--- src/rtl/sfu_pair_gen_pkg.sv ---
// Shared types and constants for the SFU-check pair producer and its consumer.
package sfu_pair_gen_pkg;

    localparam int LABEL_W = 3;

    typedef logic [LABEL_W-1:0] label_t;

    typedef enum logic {
        LOAD = 1'b0,
        EMIT = 1'b1
    } state_t;

    function automatic int num_pairs(input int n);
        return n * (n - 1) / 2;
    endfunction

    localparam int NUM_PAIRS = num_pairs(8);

endpackage

--- src/rtl/sfu_pair_index_counter.sv ---
// Nested (i,j) counter walking every unordered pair i<j, one pair per step.
module sfu_pair_index_counter #(
    parameter int NUM_ANT     = 8,
    parameter int LABEL_WIDTH = 3
) (
    input  logic                   clk,
    input  logic                   rst,
    input  logic                   start,
    input  logic                   step,
    output logic [LABEL_WIDTH-1:0] i,
    output logic [LABEL_WIDTH-1:0] j,
    output logic                   last
);

    localparam logic [LABEL_WIDTH-1:0] I_LAST = LABEL_WIDTH'(NUM_ANT - 2);
    localparam logic [LABEL_WIDTH-1:0] J_LAST = LABEL_WIDTH'(NUM_ANT - 1);

    assign last = (i == I_LAST) && (j == J_LAST);

    always_ff @(posedge clk) begin
        if (!rst || start) begin
            i <= '0;
            j <= LABEL_WIDTH'(1);
        end else if (step) begin
            if (last) begin
                i <= '0;
                j <= LABEL_WIDTH'(1);
            end else if (j == J_LAST) begin
                // row done: next row starts just right of the new diagonal
                i <= i + LABEL_WIDTH'(1);
                j <= i + LABEL_WIDTH'(2);
            end else begin
                j <= j + LABEL_WIDTH'(1);
            end
        end
    end

endmodule

--- src/rtl/sfu_pair_gen.sv ---
// Buffers one frame of antenna metrics, then streams every (i<j) pair to SFU-check.
module sfu_pair_gen
    import sfu_pair_gen_pkg::*;
#(
    parameter int DATA_WIDTH  = 8,
    parameter int LABEL_WIDTH = 3,
    parameter int NUM_ANT     = 8
) (
    input  logic                   clk,
    input  logic                   rst,
    input  logic                   in_valid,
    input  logic [DATA_WIDTH-1:0]  in_data,
    output logic                   in_ready,
    output logic                   x_valid,
    output logic [DATA_WIDTH-1:0]  x_0,
    output logic [DATA_WIDTH-1:0]  x_1,
    output logic [LABEL_WIDTH-1:0] x_label_0,
    output logic [LABEL_WIDTH-1:0] x_label_1,
    output logic                   x_last,
    output logic                   busy
);

    localparam logic [LABEL_WIDTH-1:0] CNT_LAST = LABEL_WIDTH'(NUM_ANT - 1);

    logic [DATA_WIDTH-1:0]  mem [NUM_ANT];
    state_t                 state;
    logic [LABEL_WIDTH-1:0] count;
    logic [LABEL_WIDTH-1:0] pi;
    logic [LABEL_WIDTH-1:0] pj;
    logic                   pair_last;
    logic                   accept;
    logic                   accept_last;
    logic                   start;
    logic                   step;

    assign accept      = (state == LOAD) && in_valid;
    assign accept_last = accept && (count == CNT_LAST);
    // the first pair is issued on the very edge that completes the frame
    assign step        = (state == EMIT) || accept_last;
    assign start       = (state == LOAD) && !accept_last;

    sfu_pair_index_counter #(
        .NUM_ANT     (NUM_ANT),
        .LABEL_WIDTH (LABEL_WIDTH)
    ) u_idx (
        .clk   (clk),
        .rst   (rst),
        .start (start),
        .step  (step),
        .i     (pi),
        .j     (pj),
        .last  (pair_last)
    );

    always_ff @(posedge clk) begin
        if (rst && accept) mem[count] <= in_data;
    end

    always_ff @(posedge clk) begin
        if (!rst) begin
            state     <= LOAD;
            count     <= '0;
            in_ready  <= 1'b1;
            busy      <= 1'b0;
            x_valid   <= 1'b0;
            x_last    <= 1'b0;
            x_0       <= '0;
            x_1       <= '0;
            x_label_0 <= '0;
            x_label_1 <= '0;
        end else begin
            x_valid <= 1'b0;
            x_last  <= 1'b0;
            case (state)
                LOAD: begin
                    if (accept_last) begin
                        count     <= '0;
                        x_valid   <= 1'b1;
                        x_last    <= pair_last;
                        x_0       <= mem[pi];
                        // the final sample is still in flight, bypass it
                        x_1       <= (pj == count) ? in_data : mem[pj];
                        x_label_0 <= pi;
                        x_label_1 <= pj;
                        if (!pair_last) begin
                            state    <= EMIT;
                            in_ready <= 1'b0;
                            busy     <= 1'b1;
                        end
                    end else if (accept) begin
                        count <= count + LABEL_WIDTH'(1);
                    end
                end
                EMIT: begin
                    x_valid   <= 1'b1;
                    x_last    <= pair_last;
                    x_0       <= mem[pi];
                    x_1       <= mem[pj];
                    x_label_0 <= pi;
                    x_label_1 <= pj;
                    if (pair_last) begin
                        state    <= LOAD;
                        in_ready <= 1'b1;
                        busy     <= 1'b0;
                    end
                end
                default: state <= LOAD;
            endcase
        end
    end

endmodule

--- config.mk ---
export PLATFORM = asap7
export DESIGN_NAME = sfu_pair_gen
export DESIGN_NICKNAME = d
export VERILOG_FILES = /design/src/rtl/sfu_pair_gen_pkg.sv /design/src/rtl/sfu_pair_index_counter.sv /design/src/rtl/sfu_pair_gen.sv
export SDC_FILE = /design/constraint.sdc
export NUM_CORES = 1
export LEC_CHECK = 0
export ABC_AREA = 0
export BUFFER_PORTS_ARGS = -buffer_cell BUFx2_ASAP7_75t_R
export CAP_MARGIN = 20
export CORE_UTILIZATION = 55
export CORNER = BC
export CTS_CLUSTER_SIZE = 25
export DETAILED_ROUTE_END_ITERATION = 16
export HOLD_SLACK_MARGIN = 10.0
export PLACE_DENSITY = 0.77
export SYNTH_ARGS = -nofsm -noshare
export SYNTH_HDL_FRONTEND = slang
export SYNTH_SLANG_ARGS = --single-unit
export TNS_END_PERCENT = 30
--- constraint.sdc ---
# times in ps, capacitances in fF
create_clock -name clk -period 180 [get_ports clk]
set_input_delay 0 -clock clk [delete_from_list [all_inputs] [get_ports clk]]
set_output_delay 0 -clock clk [all_outputs]
set_load 5 [all_outputs]
==> results.py, run 1 <==
metrics = {
    "route": {
        "drc": 0,
        "vias_per_cell": 7.02,
        "route.m4.wl_um": 144,
        "first_iter_violations": 124,
        "wirelength_um": 1560,
        "m2_length_um": 565,
        "route.m3.wl_um": 799,
        "first_pass_iters": 4,
        "wl_per_cell_um": 1.95,
        "drtAntennaViolNets": 0,
        "num_vias": 5614,
    },
    "clock_network": {
        "clockBufferDepth": 2,
        "cts_tree": "built",
        "clock_latency_ps": 50,
        "cts_sinks": 106,
        "clkTransAtPathRegs_ps": 22,
        "cts_max_level": 3,
        "cts-root-buf": "BUFx4",
        "cts-buffers-inserted": 9,
    },
    "timing": {
        "post-route-period-util_pct": 101,
        "finalSetupTns_ps": -3.63,
        "skew_ps": 3.93,
        "rsz0062_at_grt": "true",
        "hold_slack_ps": 15.3,
        "max_freq_ghz": 5.52,
        "slew_headroom_pct": 78.3,
        "drv_slew": 0,
        "setup_viol": 4,
        "finalHoldViolations": 0,
        "setup_ws_ps": -1.32,
        "worstMarginPinSlew_ps": 69.5,
        "post-route-min-period_ps": 181,
    },
    "power": {
        "power.density_nw_per_um2": 25400,
        "p_sw_mw": 0.598,
        "p_seq_share_pct": 54.4,
        "p_sw_share_pct": 26.9,
        "p_leak_nw": 62.6,
        "pwr-share-clk_pct": 24.8,
        "peakVddDrop_mv": 9.98,
        "combPwrFrac_pct": 20.8,
        "intPower_mw": 1.62,
    },
    "die": {
        "fp.dieArea_um2": 190,
        "initial_core_util_pct": 56.0,
        "ios": 37,
        "rows": 43,
        "core_area_um2": 136,
        "fp.dieW_um": 13.8,
        "die_h_um": 13.8,
    },
    "synth": {
        "synth_top_area_share_pct": 40.6,
        "synthAdderAreaFrac_pct": 0,
        "synthMostInstantiatedCell": "DFFHQNx1",
        "ys_types": 26,
        "yosysSeqAreaShare_pct": 40.6,
        "synthTopCellsByArea": "DFFHQNx1, NAND2x1, AO21x1",
        "synth_comb_area_leader": "simple AND/OR/NAND/NOR gates",
        "synthFlopType": "DFFHQNx1",
        "syn-cell-area_um2": 76.2,
        "synthSimpleGateAreaFrac_pct": 27.3,
        "synth-async-reset-ratio_pct": 0,
        "syn_area_per_cell_um2": 0.121,
        "synth_xor_xnor_area_share_pct": 1.05,
        "yosys.area.top_type": "DFFHQNx1",
        "synth_seq_cells": 106,
        "syn_inst": 627,
        "ys.warnings.count": 1,
        "synth_commonest_cells": "DFFHQNx1, NAND2x1, AO21x1",
        "syn-num-nets": 638,
        "synth_compound_area_share_pct": 22.3,
    },
    "setup_path": {
        "reg2reg_depth": 5,
        "worst-path-max-fanout": 20,
        "critPathCaptureType": "flip-flop",
        "reg2reg_slack_ps": -1,
        "r2r_end": "x_1[4]",
        "critPathMaxStageDelay_ps": 52,
        "critical_path_class": "reg -> reg",
        "slowest_stage": "DFFHQNx2",
        "path_cells": "BUFx6f -> OA21x2 -> AO32x1 -> OR5x1 -> OA211x2",
        "cp-start-kind": "flip-flop",
        "crit_arrival_ps": 231,
        "critPathRequiredTime_ps": 230,
    },
    "placement": {
        "placement.io_buffers": 36,
        "gp_congestion": 0.562,
        "hpwl_um": 1080,
    },
    "final_layout": {
        "nets": 720,
        "final_layout_size_suffix_gt1_share_pct": 34.5,
        "nFillCells": 674,
        "areaGrowthSynthToFinish_pct": 14.8,
        "antenna_cells": 0,
    },
    "global_routing": {
        "grt_max_degree": 30,
        "grt_overflow_total": 0,
        "grt_first_pass_wirelength_um": 2470,
        "grt_pass1_vias": 5180,
        "grt_usage_pct": 10.2,
    },
    "outcome": {
        "violations": "negative setup slack",
        "status": "finished with violations",
    },
    "worst_hold_path": {
        "hold_start": "rst",
        "holdPathEnd": "busy",
        "holdPathStages": 5,
        "worstHoldPathType": "in -> reg",
    },
    "flow_run": {
        "maxCapViolCount": 0,
    },
}
final cells by class:
cell class,count,area [um2],area share [%]
clock buffers,14,1.76,2.02
clock inverters,2,0.190,0.217
inverters,69,3.03,3.47
multi-input cells,405,38.8,44.3
flip-flops and latches,106,31.0,35.4
well taps,86,2.51,2.87
repair buffers,118,10.2,11.7
power by group through the flow:
stage / clock [mW] / combinational (mW) / sequential (mW)
2_1_floorplan: 0 / 0.399 / 1.23
3_3_place_gp: 0 / 0.426 / 1.24
3_5_place_dp: 0 / 0.432 / 1.25
4_1_cts: 0.556 / 0.458 / 1.21
5_1_grt: 0.578 / 0.483 / 1.22
6_report: 0.551 / 0.462 / 1.21
registers in the layout, indices dropped and copies added (netlist names), named ones only:
signal	flops
in_ready	1
u_idx.i	3
busy	1
x_last	1
x_label_0	3
x_label_1	3
u_idx.j	3
mem	64
x_valid	1
state	1
count	3
x_0	8
x_1	8
worst max-delay path, delay by kind of cell, from the launching register on:
family | cells | cell delay [ps]
buffers and inverters | 1 | 24
AOI/OAI and AO/OA | 3 | 69
DFF | 1 | 52
and+or+nand+nor | 1 | 32
logic make-up after synthesis:
group	after synthesis
compound gates	167
buf+inv	116
simple gates	233
flops	106
xor+xnor	5
timing repair:
| action | in CTS | in global routing |
|---|---|---|
| hold buffers | 40 | 0 |
| resized for setup | 1 | 5 |
| pin swaps | 0 | 1 |
| endpoints found under the setup margin | 15 | 18 |
| hold endpoints to repair | 84 | 0 |
| setup buffers | 3 | 2 |
| cloned | 0 | 1 |
layer usage:
layer	GRT usage, %	vias to the layer above
M7	0	-
M6	0	2
M5	3.29	2
M4	2.38	37
M3	21.9	338
M2	21.8	2975
M1	-	2260
worst max path at each step:
stage / cells after the start / start / end
after detailed placement: 6 / count[1] / x_0[3]
after CTS: 6 / flip-flop / x_1[4]
after global placement: 6 / count[1] / x_0[2]
after global routing: 6 / count[0] / flip-flop
after floorplan: 7 / count[0] / x_1[0]
final: 5 / flip-flop / x_1[4]
stage by stage:
step                      utilization, %  setup slack (ps)  std cells  power [mW]  instance area [um2]
after CTS                           64.0             0.701        797        2.22                 87.1
final                               64.3             -1.32        800        2.22                 87.5
after floorplan                        -             -11.7        627        1.63                 76.3
after global placement              60.2             -4.82        738        1.67                 81.9
after global routing                64.3             -3.93        800        2.28                 87.5
after detailed placement            60.2             -7.45        738        1.68                 81.9
cell usage in the layout, fill, tap and decap left out, types with 12 or more instances in the layout:
| cell | count |
|---|---|
| DFFHQNx1 | 103 |
| NAND2x1 | 79 |
| BUFx2 | 79 |
| AO21x1 | 78 |
| INVx1 | 68 |
| NOR2x1 | 54 |
| OA211x2 | 43 |
| AND3x1 | 30 |
| OA21x2 | 25 |
| BUFx3 | 23 |
| OR3x1 | 20 |
| AND2x2 | 19 |
| BUFx6f | 18 |
| AO32x1 | 12 |
Power figures use the tool's default switching activity.
==> run 2, diff against run 1 <==
--- a/config.mk
+++ b/config.mk
@@ -8,12 +8,12 @@
 export ABC_AREA = 0
 export BUFFER_PORTS_ARGS = -buffer_cell BUFx2_ASAP7_75t_R
 export CAP_MARGIN = 20
-export CORE_UTILIZATION = 55
+export CORE_UTILIZATION = 60
 export CORNER = BC
 export CTS_CLUSTER_SIZE = 25
 export DETAILED_ROUTE_END_ITERATION = 16
 export HOLD_SLACK_MARGIN = 10.0
-export PLACE_DENSITY = 0.77
+export PLACE_DENSITY = 0.8
 export SYNTH_ARGS = -nofsm -noshare
 export SYNTH_HDL_FRONTEND = slang
 export SYNTH_SLANG_ARGS = --single-unit
==> constraint.sdc (replaced) <==
# times in ps, capacitances in fF
create_clock -name clk -period 178 [get_ports clk]
set_input_delay 0 -clock clk [delete_from_list [all_inputs] [get_ports clk]]
set_output_delay 0 -clock clk [all_outputs]
set_load 5 [all_outputs]
==> run 2 against run 1 <==
The run still ends with negative setup slack unresolved. Flip-flop and latch count stayed put. Sequential share of layout area is 0.72 points lower. Non-clock buffer count is 9 higher. Critical endpoint is now x_1[0]. Largest cell class unchanged.
==> results.py, run 2 (synthesized netlist as in run 1, its figures left out) <==
metrics = {
    "power": {
        "total_power_mw": 2.27,
        "peakVddDrop_mv": 18.8,
        "p_leak_nw": 65.0,
        "power.density_nw_per_um2": 25400,
    },
    "timing": {
        "finalHoldViolations": 0,
        "rsz0062_at_grt": "true",
        "setup_viol": 13,
        "finalSetupTns_ps": -21.3,
        "slew_headroom_pct": 76.6,
        "post-route-period-util_pct": 102,
        "drv_slew": 0,
        "worstMarginPinSlew_ps": 75.0,
        "skew_ps": 4.64,
        "max_freq_ghz": 5.49,
        "setup_ws_ps": -4.28,
        "post-route-min-period_ps": 182,
    },
    "setup_path": {
        "crit_buf_inv": 1,
        "critPathRequiredTime_ps": 228,
        "r2r_end": "x_1[0]",
        "cp-start-kind": "flip-flop",
        "reg2reg_depth": 5,
        "path_cells": "BUFx6f -> OA21x2 -> AO32x1 -> OR5x1 -> OA211x2",
        "path_delay_family": "compound AO/OA/AOI/OAI gates",
        "crit_path_end": "x_1[0]",
        "reg2reg_slack_ps": -4,
        "worst-path-max-fanout": 15,
        "crit_arrival_ps": 232,
        "critPathMaxStageDelay_ps": 55,
        "critPathCaptureType": "flip-flop",
        "crit_cells": 5,
        "slowest_stage": "DFFHQNx2",
        "critical_path_class": "reg -> reg",
    },
    "global_routing": {
        "grt_first_pass_wirelength_um": 2480,
        "grt_max_degree": 37,
        "grt_overflow_total": 0,
        "grt_usage_pct": 10.9,
        "grt_pass1_vias": 5309,
    },
    "placement": {
        "hpwl_um": 1120,
        "dpl_cell_area_um2": 82.0,
        "gp_congestion": 0.571,
        "dp_slack_ps": -14.1,
        "placement.io_buffers": 36,
    },
    "clock_network": {
        "cts_max_level": 3,
        "clkTransAtPathRegs_ps": 24,
        "clock_latency_ps": 52,
        "clockBufferDepth": 2,
        "cts-buffers-inserted": 9,
        "cts_tree": "built",
        "cts_sinks": 106,
        "cts-root-buf": "BUFx4",
    },
    "die": {
        "rows": 41,
        "fp.dieArea_um2": 176,
        "core_area_um2": 124,
        "fp.dieW_um": 13.3,
        "ios": 37,
        "die_h_um": 13.3,
        "initial_core_util_pct": 61.3,
    },
    "route": {
        "num_vias": 5753,
        "first_pass_iters": 4,
        "drtAntennaViolNets": 0,
        "wirelength_um": 1620,
        "vias_per_cell": 7.16,
        "first_iter_violations": 183,
        "wl_per_cell_um": 2.01,
        "drc": 0,
    },
    "outcome": {
        "violations": "negative setup slack",
        "status": "finished with violations",
    },
    "final_layout": {
        "layout_common_cells": "DFFHQNx1, NAND2x1, AO21x1, BUFx2, INVx1",
        "final_common_cell": "DFFHQNx1",
        "final_util_pct": 71.8,
        "nFillCells": 635,
        "areaGrowthSynthToFinish_pct": 17.2,
        "largest_register_ffs": 64,
        "nets": 729,
        "final_layout_size_suffix_gt1_share_pct": 36.6,
        "multiInputGateArea_um2": 39.4,
        "largest_register": "mem",
        "antenna_cells": 0,
        "largestRegisters": "mem (64), x_0 (8), x_1 (8)",
        "postLayoutCellArea_um2": 89.3,
        "seq_area_um2": 31.0,
    },
    "worst_hold_path": {
        "worstHoldPathType": "in -> reg",
    },
    "flow_run": {
        "maxCapViolCount": 0,
    },
}
-- run 2: cell count changes in the layout (fill, tap and decap cells not counted), sizes merged --
cell / before / now
BUF: 132 / 138
INV: 71 / 73
-- run 2: layer usage --
layer	vias to the layer above	track usage [%]	wire, um
M1	2277	-	-
M2	3098	22.3	547
M3	330	24.5	881
M4	48	2.59	134
M5	0	3.54	53
M6	0	0	0
M7	-	0	0
-- run 2: where the power goes --
group | internal [mW] | switching [mW] | leakage (nW) | total, mW
clock network | 0.223 | 0.320 | 1.53 | 0.543
logic | 0.307 | 0.191 | 47.3 | 0.497
registers | 1.10 | 0.133 | 16.1 | 1.23
-- run 2: stage by stage --
stage               hold slack, ps  cells
floorplan                     20.1    627
detailed placement            27.4    736
finish                        12.0    804
CTS                           10.3    794
global placement              27.2    736
global route                  10.2    804
-- run 2: how the worst min path moves through the flow --
stage / startpoint / to / slack, ps / cells after the start
finish: rst / in_ready / 12 / 6
detailed placement: in_data[3] / mem[1][3] / 27 / 2
floorplan: in_valid / count[2] / 20 / 2
CTS: rst / u_idx.i[2] / 10 / 6
global route: rst / state / 10 / 6
global placement: in_data[4] / mem[2][4] / 27 / 2
-- run 2: what timing repair did --
action                                  4_1_cts  5_1_grt
endpoints found under the setup margin       10       50
hold buffers                                 41        0
gates resized for setup                       4       27
cloned                                        0        4
pin swaps                                     6        8
setup buffers                                 2        6
hold endpoints to repair                     84        0
-- run 2: layout make-up --
| cell class | count | area share [%] |
|---|---|---|
| clock inverters | 4 | 0.474 |
| flip-flops and latches | 106 | 34.7 |
| multi-input cells | 405 | 44.1 |
| clock buffers | 11 | 1.60 |
| well taps | 82 | 2.68 |
| inverters | 69 | 3.41 |
| repair buffers | 127 | 13.0 |
-- run 2: tightest hold or removal path: cells and delay by family --
kind,cells,cell delay [ps]
buffers and inverters,4,44
AOI/OAI and AO/OA,1,8
and+or+nand+nor,1,24
